--- config.mk ---
export PLATFORM = asap7
export DESIGN_NAME = calc_input_seq
export DESIGN_NICKNAME = d
export VERILOG_FILES = /design/src/rtl/calc_pkg.sv /design/src/rtl/key_conditioner.sv /design/src/rtl/calc_input_seq.sv
export SDC_FILE = /design/constraint.sdc
export NUM_CORES = 1
export LEC_CHECK = 0
export BUFFER_PORTS_ARGS = -buffer_cell BUFx2_ASAP7_75t_R
export CAP_MARGIN = 5
export CORE_MARGIN = 0.5
export CORE_UTILIZATION = 30
export CORNER = TC
export DETAILED_ROUTE_END_ITERATION = 12
export PLACE_DENSITY = 0.6
export SYNTH_ARGS = -nofsm -noshare
export SYNTH_HDL_FRONTEND = slang
export SYNTH_HIERARCHICAL = 1
export SYNTH_MINIMUM_KEEP_SIZE = 0
export SYNTH_SLANG_ARGS = --single-unit
--- constraint.sdc ---
# times in ps, capacitances in fF
create_clock -name CLOCK_50 -period 536 [get_ports CLOCK_50]
set_clock_uncertainty 10 [all_clocks]
set_input_delay 80.4 -clock CLOCK_50 [delete_from_list [all_inputs] [get_ports CLOCK_50]]
set_output_delay 80.4 -clock CLOCK_50 [all_outputs]
set_load 2 [all_outputs]
--- src/rtl/calc_pkg.sv ---
// calc_pkg: shared types and constants for the calculator input sequencer.
//   state_t                 - sequencer FSM state (IDLE=00, OPND=01, SEND=10)
//   opcode_t                - 3-bit calculator opcode
//   DEFAULT_DEBOUNCE_CYCLES - default stable-cycle count for key debouncing
package calc_pkg;

    typedef enum logic [1:0] {
        ST_IDLE    = 2'b00,
        ST_OPND    = 2'b01,
        ST_SEND    = 2'b10,
        ST_ILLEGAL = 2'b11
    } state_t;

    typedef logic [2:0] opcode_t;

    localparam int DEFAULT_DEBOUNCE_CYCLES = 50000;

endpackage

--- src/rtl/key_conditioner.sv ---
// key_conditioner: synchronizes one raw active-low pushbutton and turns each
// accepted press (high-to-low transition) into a single-cycle pulse.
// Optional feature macro: CALC_DEBOUNCE_EN. When defined, a level is accepted
// only after the synchronized input has differed from the accepted level for
// DEBOUNCE_CYCLES consecutive cycles. When undefined, the press is simply the
// falling edge of the synchronized key.
// Ports:
//   clk     - clock, rising edge
//   rst_n   - asynchronous active-low reset
//   key_raw - raw active-low key level
//   press   - one-cycle pulse per accepted press
module key_conditioner
    import calc_pkg::*;
#(
    parameter int DEBOUNCE_CYCLES = DEFAULT_DEBOUNCE_CYCLES,
    parameter int SYNC_STAGES     = 2
) (
    input  logic clk,
    input  logic rst_n,
    input  logic key_raw,
    output logic press
);

    // Parameter sanity check at elaboration.
    generate
        if (SYNC_STAGES < 2 || DEBOUNCE_CYCLES < 1) begin : g_bad_param
            $error("key_conditioner: SYNC_STAGES must be >= 2 and DEBOUNCE_CYCLES >= 1");
        end
    endgenerate

    // Synchronizer resets to 1, i.e. key released.
    logic [SYNC_STAGES-1:0] sync_q;
    logic                   key_sync;

    always_ff @(posedge clk or negedge rst_n) begin
        if (!rst_n) sync_q <= '1;
        else        sync_q <= {sync_q[SYNC_STAGES-2:0], key_raw};
    end

    assign key_sync = sync_q[SYNC_STAGES-1];

`ifdef CALC_DEBOUNCE_EN
    localparam int CW = $clog2(DEBOUNCE_CYCLES + 1);

    logic [CW-1:0] count_q;
    logic          accepted_q;
    logic          press_q;

    // Count consecutive cycles of disagreement; the cycle that completes the
    // run flips the accepted level and, for a falling level, raises press_q.
    always_ff @(posedge clk or negedge rst_n) begin
        if (!rst_n) begin
            count_q    <= '0;
            accepted_q <= 1'b1;
            press_q    <= 1'b0;
        end else begin
            press_q <= 1'b0;
            if (key_sync == accepted_q) begin
                count_q <= '0;
            end else if (count_q == CW'(DEBOUNCE_CYCLES - 1)) begin
                count_q    <= '0;
                accepted_q <= key_sync;
                press_q    <= ~key_sync;
            end else begin
                count_q <= count_q + 1'b1;
            end
        end
    end

    assign press = press_q;
`else
    logic prev_q;

    always_ff @(posedge clk or negedge rst_n) begin
        if (!rst_n) prev_q <= 1'b1;
        else        prev_q <= key_sync;
    end

    assign press = prev_q & ~key_sync;
`endif

endmodule

--- src/rtl/calc_input_seq.sv ---
// calc_input_seq: collects operands and an opcode from switches/pushbuttons
// and presents them as one request to the calculator stage.
// Optional feature macro: CALC_DEBOUNCE_EN (enables key debouncing).
// Ports:
//   CLOCK_50  - clock, rising edge
//   RESET_N   - asynchronous active-low reset
//   KEY[2:0]  - raw active-low keys: [0] capture operands, [1] capture opcode, [2] clear
//   SW[7:0]   - raw switches: [7:4] operand A, [3:0] operand B, [2:0] opcode
//   A, B, OP  - captured request fields
//   out_valid - request valid (high exactly in SEND)
//   out_ready - downstream accepts the request
//   STATE     - current FSM state
//   TXN_COUNT - number of completed handshakes, wraps at 255
//
// Handshake: a request transfers on a rising edge where out_valid and
// out_ready are both high. Once raised, out_valid stays high and A/B/OP stay
// stable until that transfer, except that a clear press withdraws the request.
module calc_input_seq
    import calc_pkg::*;
#(
    parameter int DEBOUNCE_CYCLES = DEFAULT_DEBOUNCE_CYCLES,
    parameter int SYNC_STAGES     = 2
) (
    input  logic       CLOCK_50,
    input  logic       RESET_N,
    input  logic [2:0] KEY,
    input  logic [7:0] SW,
    output logic [3:0] A,
    output logic [3:0] B,
    output logic [2:0] OP,
    output logic       out_valid,
    input  logic       out_ready,
    output logic [1:0] STATE,
    output logic [7:0] TXN_COUNT
);

    logic [2:0] press;

    key_conditioner #(.DEBOUNCE_CYCLES(DEBOUNCE_CYCLES), .SYNC_STAGES(SYNC_STAGES))
        u_key_opnd  (.clk(CLOCK_50), .rst_n(RESET_N), .key_raw(KEY[0]), .press(press[0]));
    key_conditioner #(.DEBOUNCE_CYCLES(DEBOUNCE_CYCLES), .SYNC_STAGES(SYNC_STAGES))
        u_key_op    (.clk(CLOCK_50), .rst_n(RESET_N), .key_raw(KEY[1]), .press(press[1]));
    key_conditioner #(.DEBOUNCE_CYCLES(DEBOUNCE_CYCLES), .SYNC_STAGES(SYNC_STAGES))
        u_key_clear (.clk(CLOCK_50), .rst_n(RESET_N), .key_raw(KEY[2]), .press(press[2]));

    // Switch synchronizer; same depth as the keys so a press samples switch
    // values of the same age.
    logic [SYNC_STAGES-1:0][7:0] sw_q;
    logic [7:0]                  sw_sync;

    always_ff @(posedge CLOCK_50 or negedge RESET_N) begin
        if (!RESET_N) sw_q <= '1;
        else          sw_q <= {sw_q[SYNC_STAGES-2:0], SW};
    end

    assign sw_sync = sw_q[SYNC_STAGES-1];

    state_t     state_q, state_d;
    logic [3:0] a_q, a_d, b_q, b_d;
    opcode_t    op_q, op_d;
    logic [7:0] cnt_q, cnt_d;

    always_ff @(posedge CLOCK_50 or negedge RESET_N) begin
        if (!RESET_N) begin
            state_q <= ST_IDLE;
            a_q     <= '0;
            b_q     <= '0;
            op_q    <= '0;
            cnt_q   <= '0;
        end else begin
            state_q <= state_d;
            a_q     <= a_d;
            b_q     <= b_d;
            op_q    <= op_d;
            cnt_q   <= cnt_d;
        end
    end

    always_comb begin
        state_d = state_q;
        a_d     = a_q;
        b_d     = b_q;
        op_d    = op_q;
        cnt_d   = cnt_q;
        // Clear wins over everything, including a handshake on the same edge.
        if (press[2]) begin
            state_d = ST_IDLE;
        end else begin
            case (state_q)
                ST_IDLE: begin
                    if (press[0]) begin
                        a_d     = sw_sync[7:4];
                        b_d     = sw_sync[3:0];
                        state_d = ST_OPND;
                    end
                end
                ST_OPND: begin
                    // Operand capture shadows a simultaneous opcode press.
                    if (press[0]) begin
                        a_d = sw_sync[7:4];
                        b_d = sw_sync[3:0];
                    end else if (press[1]) begin
                        op_d    = sw_sync[2:0];
                        state_d = ST_SEND;
                    end
                end
                ST_SEND: begin
                    if (out_ready) begin
                        state_d = ST_IDLE;
                        cnt_d   = cnt_q + 8'd1;
                    end
                end
                default: state_d = ST_IDLE;
            endcase
        end
    end

    assign A         = a_q;
    assign B         = b_q;
    assign OP        = op_q;
    assign out_valid = (state_q == ST_SEND);
    assign STATE     = state_q;
    assign TXN_COUNT = cnt_q;

endmodule
---- Word level (Yosys, flattened, before mapping) ----
Cells that the tools add are included.
storage, ports and cells
  register bits ........................... 46
  input port bits ......................... 14
  output and inout port bits .............. 22
  logic and storage cells ................. 40
operators by class
  add/sub/neg operators ................... 1
  eq/ne operators ......................... 6
  multiplexer cells ....................... 6
  bitwise operators ....................... 8
  reductions and logical operators ........ 6
operator list
  operator               number
  $mux W2                5
  $ne A3 B1 Y1 const B   3
  $add A8 B1 Y8 const B  1
  $reduce_and A4 Y1      2
  $pmux W2 S3            1
  $reduce_and A3 Y1      2
  $not A1 Y1             5
  $and A1 B1 Y1          3
  $ne A3 B2 Y1 const B   1
  $eq A2 B1 Y1 const B   1
  $eq A2 B2 Y1 const B   1
  $logic_not A2 Y1       1
  $reduce_or A2 Y1       1

---- Longest topological paths before layout ----
Gate-level depths: netlist of run 1.
  word-level depth ........................ 6
  gate-level depth with buffers ........... 8
  depth with buffers taken out ............ 6

---- Cells and area by module ----
Netlist of run 1, hierarchy kept.
modules (own cells, without submodules)
  module           times used  cells each  area each (um^2)  sequential area each (um^2)
  calc_input_seq   1           123         20.835            14.026
  key_conditioner  3           7           1.458             1.137

---- Least setup slack after synthesis of run 1 ----
No wires, ideal clock.
  path type ............................... register -> register
  from .................................... reg cnt_q[0], in the netlist TXN_COUNT[0]
  to ...................................... reg cnt_q[6], in the netlist TXN_COUNT[6]
  library setup time ...................... 26.5 ps
  data arrival time ....................... 222.0 ps
  data required time ...................... 499.5 ps
  path slack .............................. 277.5 ps
  cell stages (with the launch flop) ...... 5
  buffers on the path ..................... 0
  period minus slack after synthesis ...... 258.5 ps
  cells stage by stage .................... DFFASRHQNx1 -> OR2x2 -> OR5x1 -> OR5x1 -> XNOR2x1
between the ends
  cells in the longest elaborated chain, start to end .. 1
ends and longest elaborated chain
  item                    line                   text
  start, declared         calc_input_seq.sv:61   logic [7:0] cnt_q, cnt_d;
  start signal, assigned  calc_input_seq.sv:75   cnt_q <= cnt_d;
  $add A8 B1 Y8           calc_input_seq.sv:110  cnt_d = cnt_q + 8'd1;
No other way between the ends.
A chain may end at the register's enable or synchronous reset.

---- Worst setup path in the final report of run 1 ----
  from .................................... reg state_q[1], in the netlist STATE[1]
  to ...................................... out out_valid
between the ends
  cells in the longest elaborated chain, start to end .. 1
ends and longest elaborated chain
  item                    line                   text
  start, declared         calc_input_seq.sv:58   state_t state_q, state_d;
  start signal, assigned  calc_input_seq.sv:71   state_q <= state_d;
  $eq A2 B2 Y1            calc_input_seq.sv:121  assign out_valid = (state_q == ST_SEND);
  end, declared           calc_input_seq.sv:31   output logic out_valid,
No other way between the ends.

==> out/summary.txt, run 1 <==
Status: finished, final reports clean
Max_slew headroom: 51.4%
Minimum clock period: 299 ps
Final Cycle Share: 55.8%
Pre-CTS setup slack: 262 ps
Post-synthesis simple-gate area fraction: 11.7%
Post-place instance area: 31.4 um^2
Busiest grt layer: M2
Vias per Instance: 4.42
Synth Flop Type: DFFASRHQNx1
DRC: 0
Largest net degree at the start of global routing: 33
Crit path launch: STATE[1]$_DFFE_PN0P_
Startpoint types: flop
Post-cts repair resize count: 0
Total power: 0.000223 W
Die Width: 10.2 um
H-tree lvl count: 2
Crit end category: output pin
M3 Use GR: 7.51%
Chip height: 10.2 um
Detailed-route via count: 1294
Maximum vdd drop: 0.00155 V
Actual slew at the worst max-slew pin: 155 ps
P&R area growth vs syn: 27.8%
Vias in the first global route: 1291
Fmax: 3340 MHz
Ratio of cells with drive above 1 in the final layout: 30.8%
Dpl hpwl: 228 um
Final Wtd Congestion: 0.510
M4 Usage GRT: 1.82%
Hold crit path type: in -> reg
Unique masters post-synth: 20
M2 global-route usage: 9.51%
I/O Buffers: 35
Cell area after layout: 32.2 um^2
RR Startpoint: TXN_COUNT[0]$_DFFE_PN0P_
Yosys top cell area share: 69.2%
RSZ-0062 raised after global routing: no
Clk root buf: BUFx2
Final setup margin: 237 ps
Starting Density: 31.0%
N_diodes: 0
Worst Path Arrival: 209 ps
Xor/xnor share of the synthesized area: 4.63%
Number of fill cells: 406
Async set-reset flop share out of synthesis: 100%
Main combinational cell family by area after synthesis: simple AND/OR/NAND/NOR gates
Avg Cell Area, Syn: 0.175 um^2
Synth Register Bits: 46
Final layout net count: 240
R2R cell count: 4
Global-route wire length before repair: 545 um
Num rows: 33
DRT iter0 DRCs: 10
CTS tree: done
Clock Tree Buf Depth: 2
I/O Pins: 36
Worst skew pair latency: 55 ps
Grt ovf: 0
Fin. max-slew vios: 0
Warnings, synthesis: 35
Synth top cells by count: DFFASRHQNx1, INVx1, NAND2x1
Final Setup Violations: 0
Hold Violations, Final: 0
Worst R2R End: TXN_COUNT[4]$_DFFE_PN0P_
PwrDens: 6910 nW/um^2
Most frequent cell after synthesis: DFFASRHQNx1
Synth area leaders: DFFASRHQNx1, INVx1, OA21x2
WL/cell: 1.04 um
Adder-cell share of the synthesized area: 0%
LEAKAGE: 17.7 nW
R2R setup slack: 265 ps
Post-CTS Setup Inserts: 0
Crit path to: out_valid
Final TNS setup: 0 ps
Dominant cell type by area after synthesis: DFFASRHQNx1
GRT Overall Usage: 4.19%
Hold_buf cts: 0
Post-DRT Antenna Nets: 0
Netlist Area Pre-Place: 25.2 um^2
Die ar.: 103 um^2
Crit path max fanout: 5
Drt total wl: 304 um
CTS Sinks: 46
Compound-Gate Fraction of Synth Area: 5.26%
Utilization after layout: 39.6%
Kind of critical path: reg -> out
Worst EP required: 446 ps
TritonRoute pass-1 iters: 2
Total core area: 81.3 um^2
Max Cap Viol: 0
CTS clk-pin slew, worst paths: 41 ps
Mapped Cells: 144
Sequential share of the synthesized area: 69.2%
CTS buffer count: 5
-- area by class of cell --
cell class / instances / area (um^2) / area share, %
Multi-Input combinational cell: 50 / 5.44 / 16.9
Tie cell: 46 / 2.01 / 6.25
Clock buffer: 8 / 0.816 / 2.54
Sequential cell: 46 / 17.4 / 54.1
Tap cell: 66 / 1.92 / 5.98
Inverter: 41 / 1.94 / 6.02
Timing Repair Buffer: 36 / 2.64 / 8.19
-- report_power, final --
part           leakage, nW  switching (W)  internal (W)
sequential            8.33      0.0000113      0.000103
clock                0.955      0.0000294     0.0000253
combinational         8.45      0.0000265     0.0000274
total                 17.7      0.0000672      0.000155
-- placed cells by master, fill, tap and decap left out --
cell type | netlist | final
OR5x1 | 3 | 3
BUFx2 | 3 | 41
INVx1 | 37 | 37
AND4x1 | 1 | 1
TIEHIx1 | 4 | 46
XNOR2x2 | 4 | 4
XNOR2x1 | 3 | 3
BUFx8 | 0 | 1
BUFx3 | 0 | 1
OR3x1 | 2 | 2
NAND2x1 | 12 | 12
OA21x2 | 11 | 11
INVx2 | 1 | 1
AND3x1 | 2 | 2
BUFx10 | 0 | 1
AND2x2 | 3 | 3
OAI21x1 | 1 | 1
OR4x1 | 3 | 3
INVx4 | 3 | 3
AO21x1 | 1 | 1
DFFASRHQNx1 | 46 | 46
OR2x2 | 1 | 1
NOR2x2 | 3 | 3
-- how the worst min path moves through the flow --
stage	endpoint	slack (ps)	depth (start not counted)	startpoint
after floorplan	sw_sync[0]$_DFF_PN1_	37	1	sw_q[0]$_DFF_PN1_
after global placement	u_key_op/sync_q[1]$_DFF_PN1_	37	1	u_key_op/sync_q[0]$_DFF_PN1_
after detailed placement	sw_sync[2]$_DFF_PN1_	37	1	sw_q[2]$_DFF_PN1_
after CTS	sw_q[5]$_DFF_PN1_	8	1	SW[5]
after global routing	sw_q[5]$_DFF_PN1_	4	1	SW[5]
final	sw_q[5]$_DFF_PN1_	10	1	SW[5]
-- layer usage --
layer | wire length [um] | vias up
M7 | 0 | -
M1 | - | 532
M5 | 18 | 0
M6 | 0 | 0
M2 | 126 | 680
M4 | 15 | 29
M3 | 143 | 53
-- flip-flops by register name (all words and copies together) (netlist names) --
signal / count
u_key_op/sync_q: 2
sw_sync: 8
TXN_COUNT: 8
u_key_clear/prev_q: 1
STATE: 2
u_key_op/prev_q: 1
u_key_opnd/sync_q: 2
sw_q: 8
A: 4
B: 4
OP: 3
u_key_opnd/prev_q: 1
u_key_clear/sync_q: 2
-- stage by stage --
step,instances,hold WS (ps)
CTS,293,7.80
detailed placement,285,36.9
finish,293,10.3
floorplan,186,36.6
global placement,285,36.9
global route,293,4.38
-- logic make-up (layout without fill, tap and decap cells) --
logic type             after synthesis  after routing
AO/OA/AOI/OAI                       13             13
XOR/XNOR                             7              7
buffers and inverters               44             85
flip-flops                          46             46
other                                4             46
AND/OR/NAND/NOR                     30             30
-- worst max-delay path: stages (launching register included) --
cell and delay, ps:
DFFASRHQNx1 81, INVx1 29, AND2x2 24, BUFx2 20
Power figures use the tool's default switching activity.
==> run 2: changes to the inputs <==
==> constraint.sdc (replaced) <==
# times in ps, capacitances in fF
create_clock -name CLOCK_50 -period 307 [get_ports CLOCK_50]
set_clock_uncertainty 10 [all_clocks]
set_input_delay 46.05 -clock CLOCK_50 [delete_from_list [all_inputs] [get_ports CLOCK_50]]
set_output_delay 46.05 -clock CLOCK_50 [all_outputs]
set_load 2 [all_outputs]
==> run 2 against run 1 <==
  * Utilization grew 2.3 points
  * Worst hold slack lost 8.1 ps
  * Routed wire length grew 8.6%
  * Clock power grew 76%
  * Global-route usage grew 0.29 points
  * Non-clock buffer count grew 25
  * Register-to-register slack lost 230 ps
  * Combinational power grew 87%
  * Largest cell class unchanged
  * Sequential cell count is the same
  * Sequential power grew 74%
  * Critical path depth grew 2
  * Highest routed layer unchanged
==> out/summary.txt, run 2 (synthesized netlist as in run 1, its figures left out) <==
Status: finished, final reports clean
RSZ-0062 raised after global routing: no
R2R cell count: 5 (+1)
Vias in the first global route: 1365 (+5.7%)
M2 global-route usage: 10.1% (+0.63 points)
Total power: 0.000396 W (+78%)
Drt total wl: 330 um (+8.6%)
Final Wtd Congestion: 0.554 (+8.7%)
Worst path max stage delay: 82 ps (about the same)
Final layout net count: 265 (+10%)
Slowest CP cell: AND3x1
LEAKAGE: 19.5 nW (+9.8%)
Top delay family on crit path: simple AND/OR/NAND/NOR gates
Startpoint types: flop
I/O Buffers: 35 (unchanged)
Busiest grt layer: M2
P&R area growth vs syn: 35.0%
CP Depth: 5 (+2)
Most frequent cells in the layout: BUFx2, DFFASRHQNx1, TIEHIx1
Multi-input gate area: 5.44 um^2 (unchanged)
WP buf/inv: 2 (unchanged)
Crit path max fanout: 16 (+11)
DRC: 0 (unchanged)
Crit path to: A[0]$_DFFE_PN0P_
Maximum vdd drop: 0.00200 V (+29%)
Grt ovf: 0 (unchanged)
N_diodes: 0 (unchanged)
Worst R2R End: A[0]$_DFFE_PN0P_
Minimum clock period: 272 ps
I/O Pins: 36 (unchanged)
Commonest non-fill, non-tap cell in the layout: BUFx2
Die Width: 10.2 um (unchanged)
Detailed-route via count: 1448 (+12%)
Register Area: 17.4 um^2 (unchanged)
Clk root buf: BUFx2
Final Cycle Share: 88.5%
Hold Violations, Final: 0 (unchanged)
Fmax: 3680 MHz
Crit path launch: u_key_clear/sync_q[1]$_DFF_PN1_
RR Startpoint: u_key_clear/sync_q[1]$_DFF_PN1_
Post-DRT Antenna Nets: 0 (unchanged)
Starting Density: 31.0% (unchanged)
M4 Usage GRT: 1.82% (unchanged)
R2R setup slack: 35 ps (-230 ps)
Dpl hpwl: 247 um (+8.3%)
M3 Use GR: 8.07% (+0.56 points)
WL/cell: 1.04 um (about the same)
Kind of critical path: reg -> reg
TritonRoute pass-1 iters: 2 (unchanged)
Chip height: 10.2 um (unchanged)
Vias per Instance: 4.55 (+3.1%)
Worst Path Arrival: 300 ps (+91 ps)
Hold crit path type: in -> async
Number of fill cells: 405 (-0.25%)
Final TNS setup: 0 ps (unchanged)
Crit end category: flop
Crit-path cells: INVx4 > NOR2x2 > INVx1 > AND3x1 > OA21x2
Worst skew pair latency: 55 ps (about the same)
Num rows: 33 (unchanged)
CTS tree: done
Worst EP required: 335 ps (-110 ps)
Post-CTS Setup Inserts: 0 (unchanged)
H-tree lvl count: 2 (unchanged)
PwrDens: 11600 nW/um^2 (+68%)
Fin. max-slew vios: 0 (unchanged)
Ratio of cells with drive above 1 in the final layout: 37.7% (+6.9 points)
Largest net degree at the start of global routing: 21 (-36%)
Max_slew headroom: 56.1% (+4.6 points)
Utilization after layout: 41.9% (+2.3 points)
CTS buffer count: 5 (unchanged)
Die ar.: 103 um^2 (unchanged)
Final Setup Violations: 0 (unchanged)
GRT Overall Usage: 4.49% (+0.29 points)
Post-cts repair resize count: 0 (unchanged)
Total core area: 81.3 um^2 (unchanged)
CTS Sinks: 46 (unchanged)
CTS clk-pin slew, worst paths: 40 ps (about the same)
Actual slew at the worst max-slew pin: 141 ps (-14.8 ps)
DRT iter0 DRCs: 9 (-1)
Max Cap Viol: 0 (unchanged)
Global-route wire length before repair: 573 um (+5.1%)
Clock Tree Buf Depth: 2 (unchanged)
-- run 2: layer usage --
| metal | share of wire, % | routed length [um] |
|---|---|---|
| M6 | 0 | 0 |
| M5 | 5.5 | 18 |
| M4 | 7.3 | 24 |
| M3 | 48 | 159 |
| M2 | 38 | 127 |
| M7 | 0 | 0 |
-- run 2: layout make-up --
type	instances	area share (%)
clock buffer	8	2.40
inverter	41	5.70
multi-input combinational	50	16.0
sequential	46	51.2
tap	66	5.65
tie	46	5.91
timing repair buffer	61	13.1
-- run 2: where the power goes --
group	internal [W]	total, W	switching, W
sequential	0.000179	0.000198	0.0000191
combinational	0.0000520	0.000101	0.0000486
clock	0.0000443	0.0000966	0.0000523
total	0.000275	0.000396	0.000120
-- run 2: worst min path at each step --
stage	startpoint	endpoint	slack [ps]	cells after the start
after global routing	RESET_N	TXN_COUNT[0]$_DFFE_PN0P_	0.7	2
final	RESET_N	TXN_COUNT[0]$_DFFE_PN0P_	2	2
after CTS	RESET_N	TXN_COUNT[0]$_DFFE_PN0P_	3	2
after floorplan	RESET_N	sw_q[0]$_DFF_PN1_	9	0
after detailed placement	sw_q[3]$_DFF_PN1_	sw_sync[3]$_DFF_PN1_	37	1
after global placement	sw_q[5]$_DFF_PN1_	sw_sync[5]$_DFF_PN1_	37	1
-- run 2: through the flow --
step | hold slack [ps] | cells | setup WS (ps) | instance area [um^2]
floorplan | 9.38 | 186 | 48.5 | 27.0
global placement | 36.7 | 286 | 43.5 | 31.5
detailed placement | 36.9 | 286 | 40.5 | 31.5
CTS | 3.42 | 318 | 35.9 | 34.0
global route | 0.711 | 318 | 27.5 | 34.0
finish | 2.23 | 318 | 35.2 | 34.0
-- run 2: timing repair --
| action | in CTS | in global routing |
|---|---|---|
| endpoints found under the setup margin | 0 | 0 |
| hold endpoints to repair | 13 | 0 |
| hold buffers | 24 | 0 |
==> run 3: changes to the inputs <==
--- a/config.mk
+++ b/config.mk
@@ -5,6 +5,7 @@
 export SDC_FILE = /design/constraint.sdc
 export NUM_CORES = 1
 export LEC_CHECK = 0
+export ABC_AREA = 1
 export BUFFER_PORTS_ARGS = -buffer_cell BUFx2_ASAP7_75t_R
 export CAP_MARGIN = 5
 export CORE_MARGIN = 0.5
==> run 3 against run 2 <==
  * Design area increased by 5.9%
  * Via count increased by 6.4%
  * Routed wire length increased by 7.9%
  * First-iteration DRC count increased to 4.1 times the previous value
  * Area after synthesis increased by 8.2%
  * Count of clock-buffer cells in the layout decreased by 2
  * Register-to-register slack improved by 28 ps
  * Synthesized cell count increased by 11%
  * Non-clock buffer count unchanged
  * Sequential power increased by 6%
  * Die area increased by 7.3%
  * Sequential share of layout area decreased by 2.9 points
  * Largest cell class unchanged
==> out/summary.txt, run 3 <==
Worst skew pair latency: 55 ps (about the same)
GRT Overall Usage: 4.37% (-0.12 points)
Mapped Cells: 160 (+11%)
DRC: 0 (unchanged)
Avg Cell Area, Syn: 0.170 um^2 (-2.7%)
DRT M2 WL: 144 um (+13%)
CTS tree: done
Worst Path Arrival: 197 ps (-103 ps)
Die ar.: 111 um^2 (+7.3%)
DRT iter0 DRCs: 37 (+28)
Synth area leaders: DFFASRHQNx1, INVx1, NOR2x1
CTS clk-pin slew, worst paths: 43 ps (+3 ps)
Synth Register Bits: 46 (unchanged)
Vias in the first global route: 1455 (+6.6%)
Top delay family on crit path: flip-flops
Kind of critical path: reg -> out
Routed wl M3: 179 um (+13%)
Worst EP required: 251 ps (-84 ps)
Total core area: 89.3 um^2 (+9.8%)
Sw frac: 35.0% (+4.6 points)
Sequential share of power: 47.2% (-2.9 points)
Crit path max fanout: 5 (-11)
Detailed-route via count: 1540 (+6.4%)
Most frequent cell after synthesis: DFFASRHQNx1
Dpl hpwl: 263 um (+6.3%)
Dominant cell type by area after synthesis: DFFASRHQNx1
Vias per Instance: 4.56 (about the same)
Commonest non-fill, non-tap cell in the layout: BUFx2
Warnings, synthesis: 35 (unchanged)
Global-route wire length before repair: 616 um (+7.5%)
Grt ovf: 0 (unchanged)
Minimum clock period: 253 ps (-19.0 ps)
Synth top cells by count: DFFASRHQNx1, INVx1, NOR2x1
Largest net degree at the start of global routing: 37 (+76%)
Drt total wl: 356 um (+7.9%)
Post-CTS Setup Inserts: 0 (unchanged)
Async set-reset flop share out of synthesis: 100% (unchanged)
Worst path max stage delay: 91 ps (+9 ps)
CTS buffer count: 5 (unchanged)
Fin. max-slew vios: 0 (unchanged)
Clk root buf: BUFx2
Routed wl M4: 17 um (-29%)
PwrDens: 12300 nW/um^2 (+5.5%)
Starting Density: 30.5% (-0.47 points)
Num rows: 35 (+6.1%)
RSZ-0062 raised after global routing: no
Yosys top cell area share: 64.0% (-5.2 points)
Die Width: 10.5 um (+3.6%)
Max_slew headroom: 79.4% (+23 points)
Post-place instance area: 33.5 um^2 (+6.6%)
RR Startpoint: u_key_clear/sync_q[1]$_DFF_PN1_
P&R area growth vs syn: 32.2%
Cell Int Power: 0.000287 W (+4.3%)
Comb pwr share: 31.9% (+6.5 points)
Startpoint types: flop
Crit end category: output pin
Final Wtd Congestion: 0.562 (+1.4%)
Worst hold slack: 6.35 ps (+4.12 ps)
Maximum vdd drop: 0.00264 V (+32%)
TritonRoute pass-1 iters: 3 (+1)
Final Setup Violations: 0 (unchanged)
Slowest CP cell: DFFASRHQNx1
Final Cycle Share: 82.3% (-6.2 points)
N_diodes: 0 (unchanged)
Unique masters post-synth: 25 (+25%)
Hold Violations, Final: 0 (unchanged)
Hold crit path type: in -> async
CTS Sinks: 46 (unchanged)
Cell area after layout: 36.1 um^2 (+5.9%)
Status: finished, final reports clean
Netlist Area Pre-Place: 27.3 um^2 (+8.2%)
Final layout net count: 281 (+6.0%)
Post-DRT Antenna Nets: 0 (unchanged)
Crit path launch: STATE[1]$_DFFE_PN0P_
Crit-path cells: NOR2x2 > BUFx2
Max Cap Viol: 0 (unchanged)
Fmax: 3960 MHz (+7.5%)
Chip height: 10.5 um (+3.6%)
Clock power frac: 20.9% (-3.5 points)
Actual slew at the worst max-slew pin: 66.0 ps (-74.6 ps)
I/O Buffers: 35 (unchanged)
Ratio of cells with drive above 1 in the final layout: 35.4% (-2.3 points)
Sequential share of the synthesized area: 64.0% (-5.2 points)
WL/cell: 1.05 um (+1.5%)
H-tree lvl count: 2 (unchanged)
WP buf/inv: 1 (-1)
Clock Tree Buf Depth: 2 (unchanged)
Number of fill cells: 472 (+17%)
Psw: 0.000155 W (+29%)
Most frequent cells in the layout: BUFx2, DFFASRHQNx1, TIEHIx1
I/O Pins: 36 (unchanged)
Synth Flop Type: DFFASRHQNx1
LEAKAGE: 21.3 nW (+9.3%)
Final TNS setup: 0 ps (unchanged)
run 3: changes by cell type in the layout (fill, tap and decap cells not counted), sizes merged, moves of 3 or more:
cell,previous run,this run
INV,41,44
AO21,1,10
OR5,3,0
OA21,11,5
XOR2,0,6
NOR2,3,20
XNOR2,7,0
run 3: repair_timing:
item,in CTS,in global routing
resized for setup,0,0
hold buffers,24,0
endpoints found under the hold margin,21,0
run 3: logic make-up after synthesis:
family	Yosys count	share of synthesized area [%]
other cells	4	0.642
flops	46	64.0
buf+inv	45	9.09
xor+xnor	6	3.58
simple gates	39	15.1
compound gates	20	7.65
run 3: worst paths after layout:
check	to	slack (ps)	cells after the start
max	out_valid	54	2
max in group asynchronous	sw_sync[4]$_DFF_PN1_	230	3
min	TXN_COUNT[4]$_DFFE_PN0P_	6	3
min reg2reg	sw_sync[3]$_DFF_PN1_	30	1
min in group CLOCK_50	sw_q[4]$_DFF_PN1_	7	3
max reg2reg	TXN_COUNT[4]$_DFFE_PN0P_	63	7
run 3: tightest hold or removal path, stage by stage:
cell and delay [ps]:
BUFx2 13, BUFx2 18, BUFx2 33
run 3: power by group through the flow:
stage	logic, W	clock network (W)	registers (W)
floorplan	0.0000984	0	0.000212
global placement	0.000136	0	0.000214
detailed placement	0.000137	0	0.000215
CTS	0.000142	0.0000952	0.000209
global route	0.000149	0.0000998	0.000211
finish	0.000141	0.0000925	0.000209
run 3: final cells by class:
class,count,area (um^2),area share [%]
Clock buffer,6,0.569,1.58
Clock inverter,2,0.190,0.526
Inverter,42,2.04,5.66
Multi-Input combinational cell,65,7.17,19.9
Sequential cell,46,17.4,48.4
Tap cell,70,2.04,5.66
Tie cell,46,2.01,5.58
Timing Repair Buffer,61,4.59,12.7
run 3: through the flow:
stage | total power [W] | util (%) | std cells | setup slack (ps)
finish | 0.000442 | 40.4 | 338 | 54.3
global route | 0.000460 | 40.4 | 338 | 48.4
global placement | 0.000350 | 37.6 | 306 | 72.5
CTS | 0.000447 | 40.4 | 338 | 54.1
detailed placement | 0.000352 | 37.6 | 306 | 68.6
floorplan | 0.000310 | - | 202 | 70.1
run 3: per-layer routing:
metal	part of all wire [%]	up-vias	global-route usage, %
M1	-	625	-
M2	40	835	9.71
M3	50	53	8.51
M4	4.8	27	1.40
M5	4.2	0	1.83
M6	0	0	0
M7	0	-	0
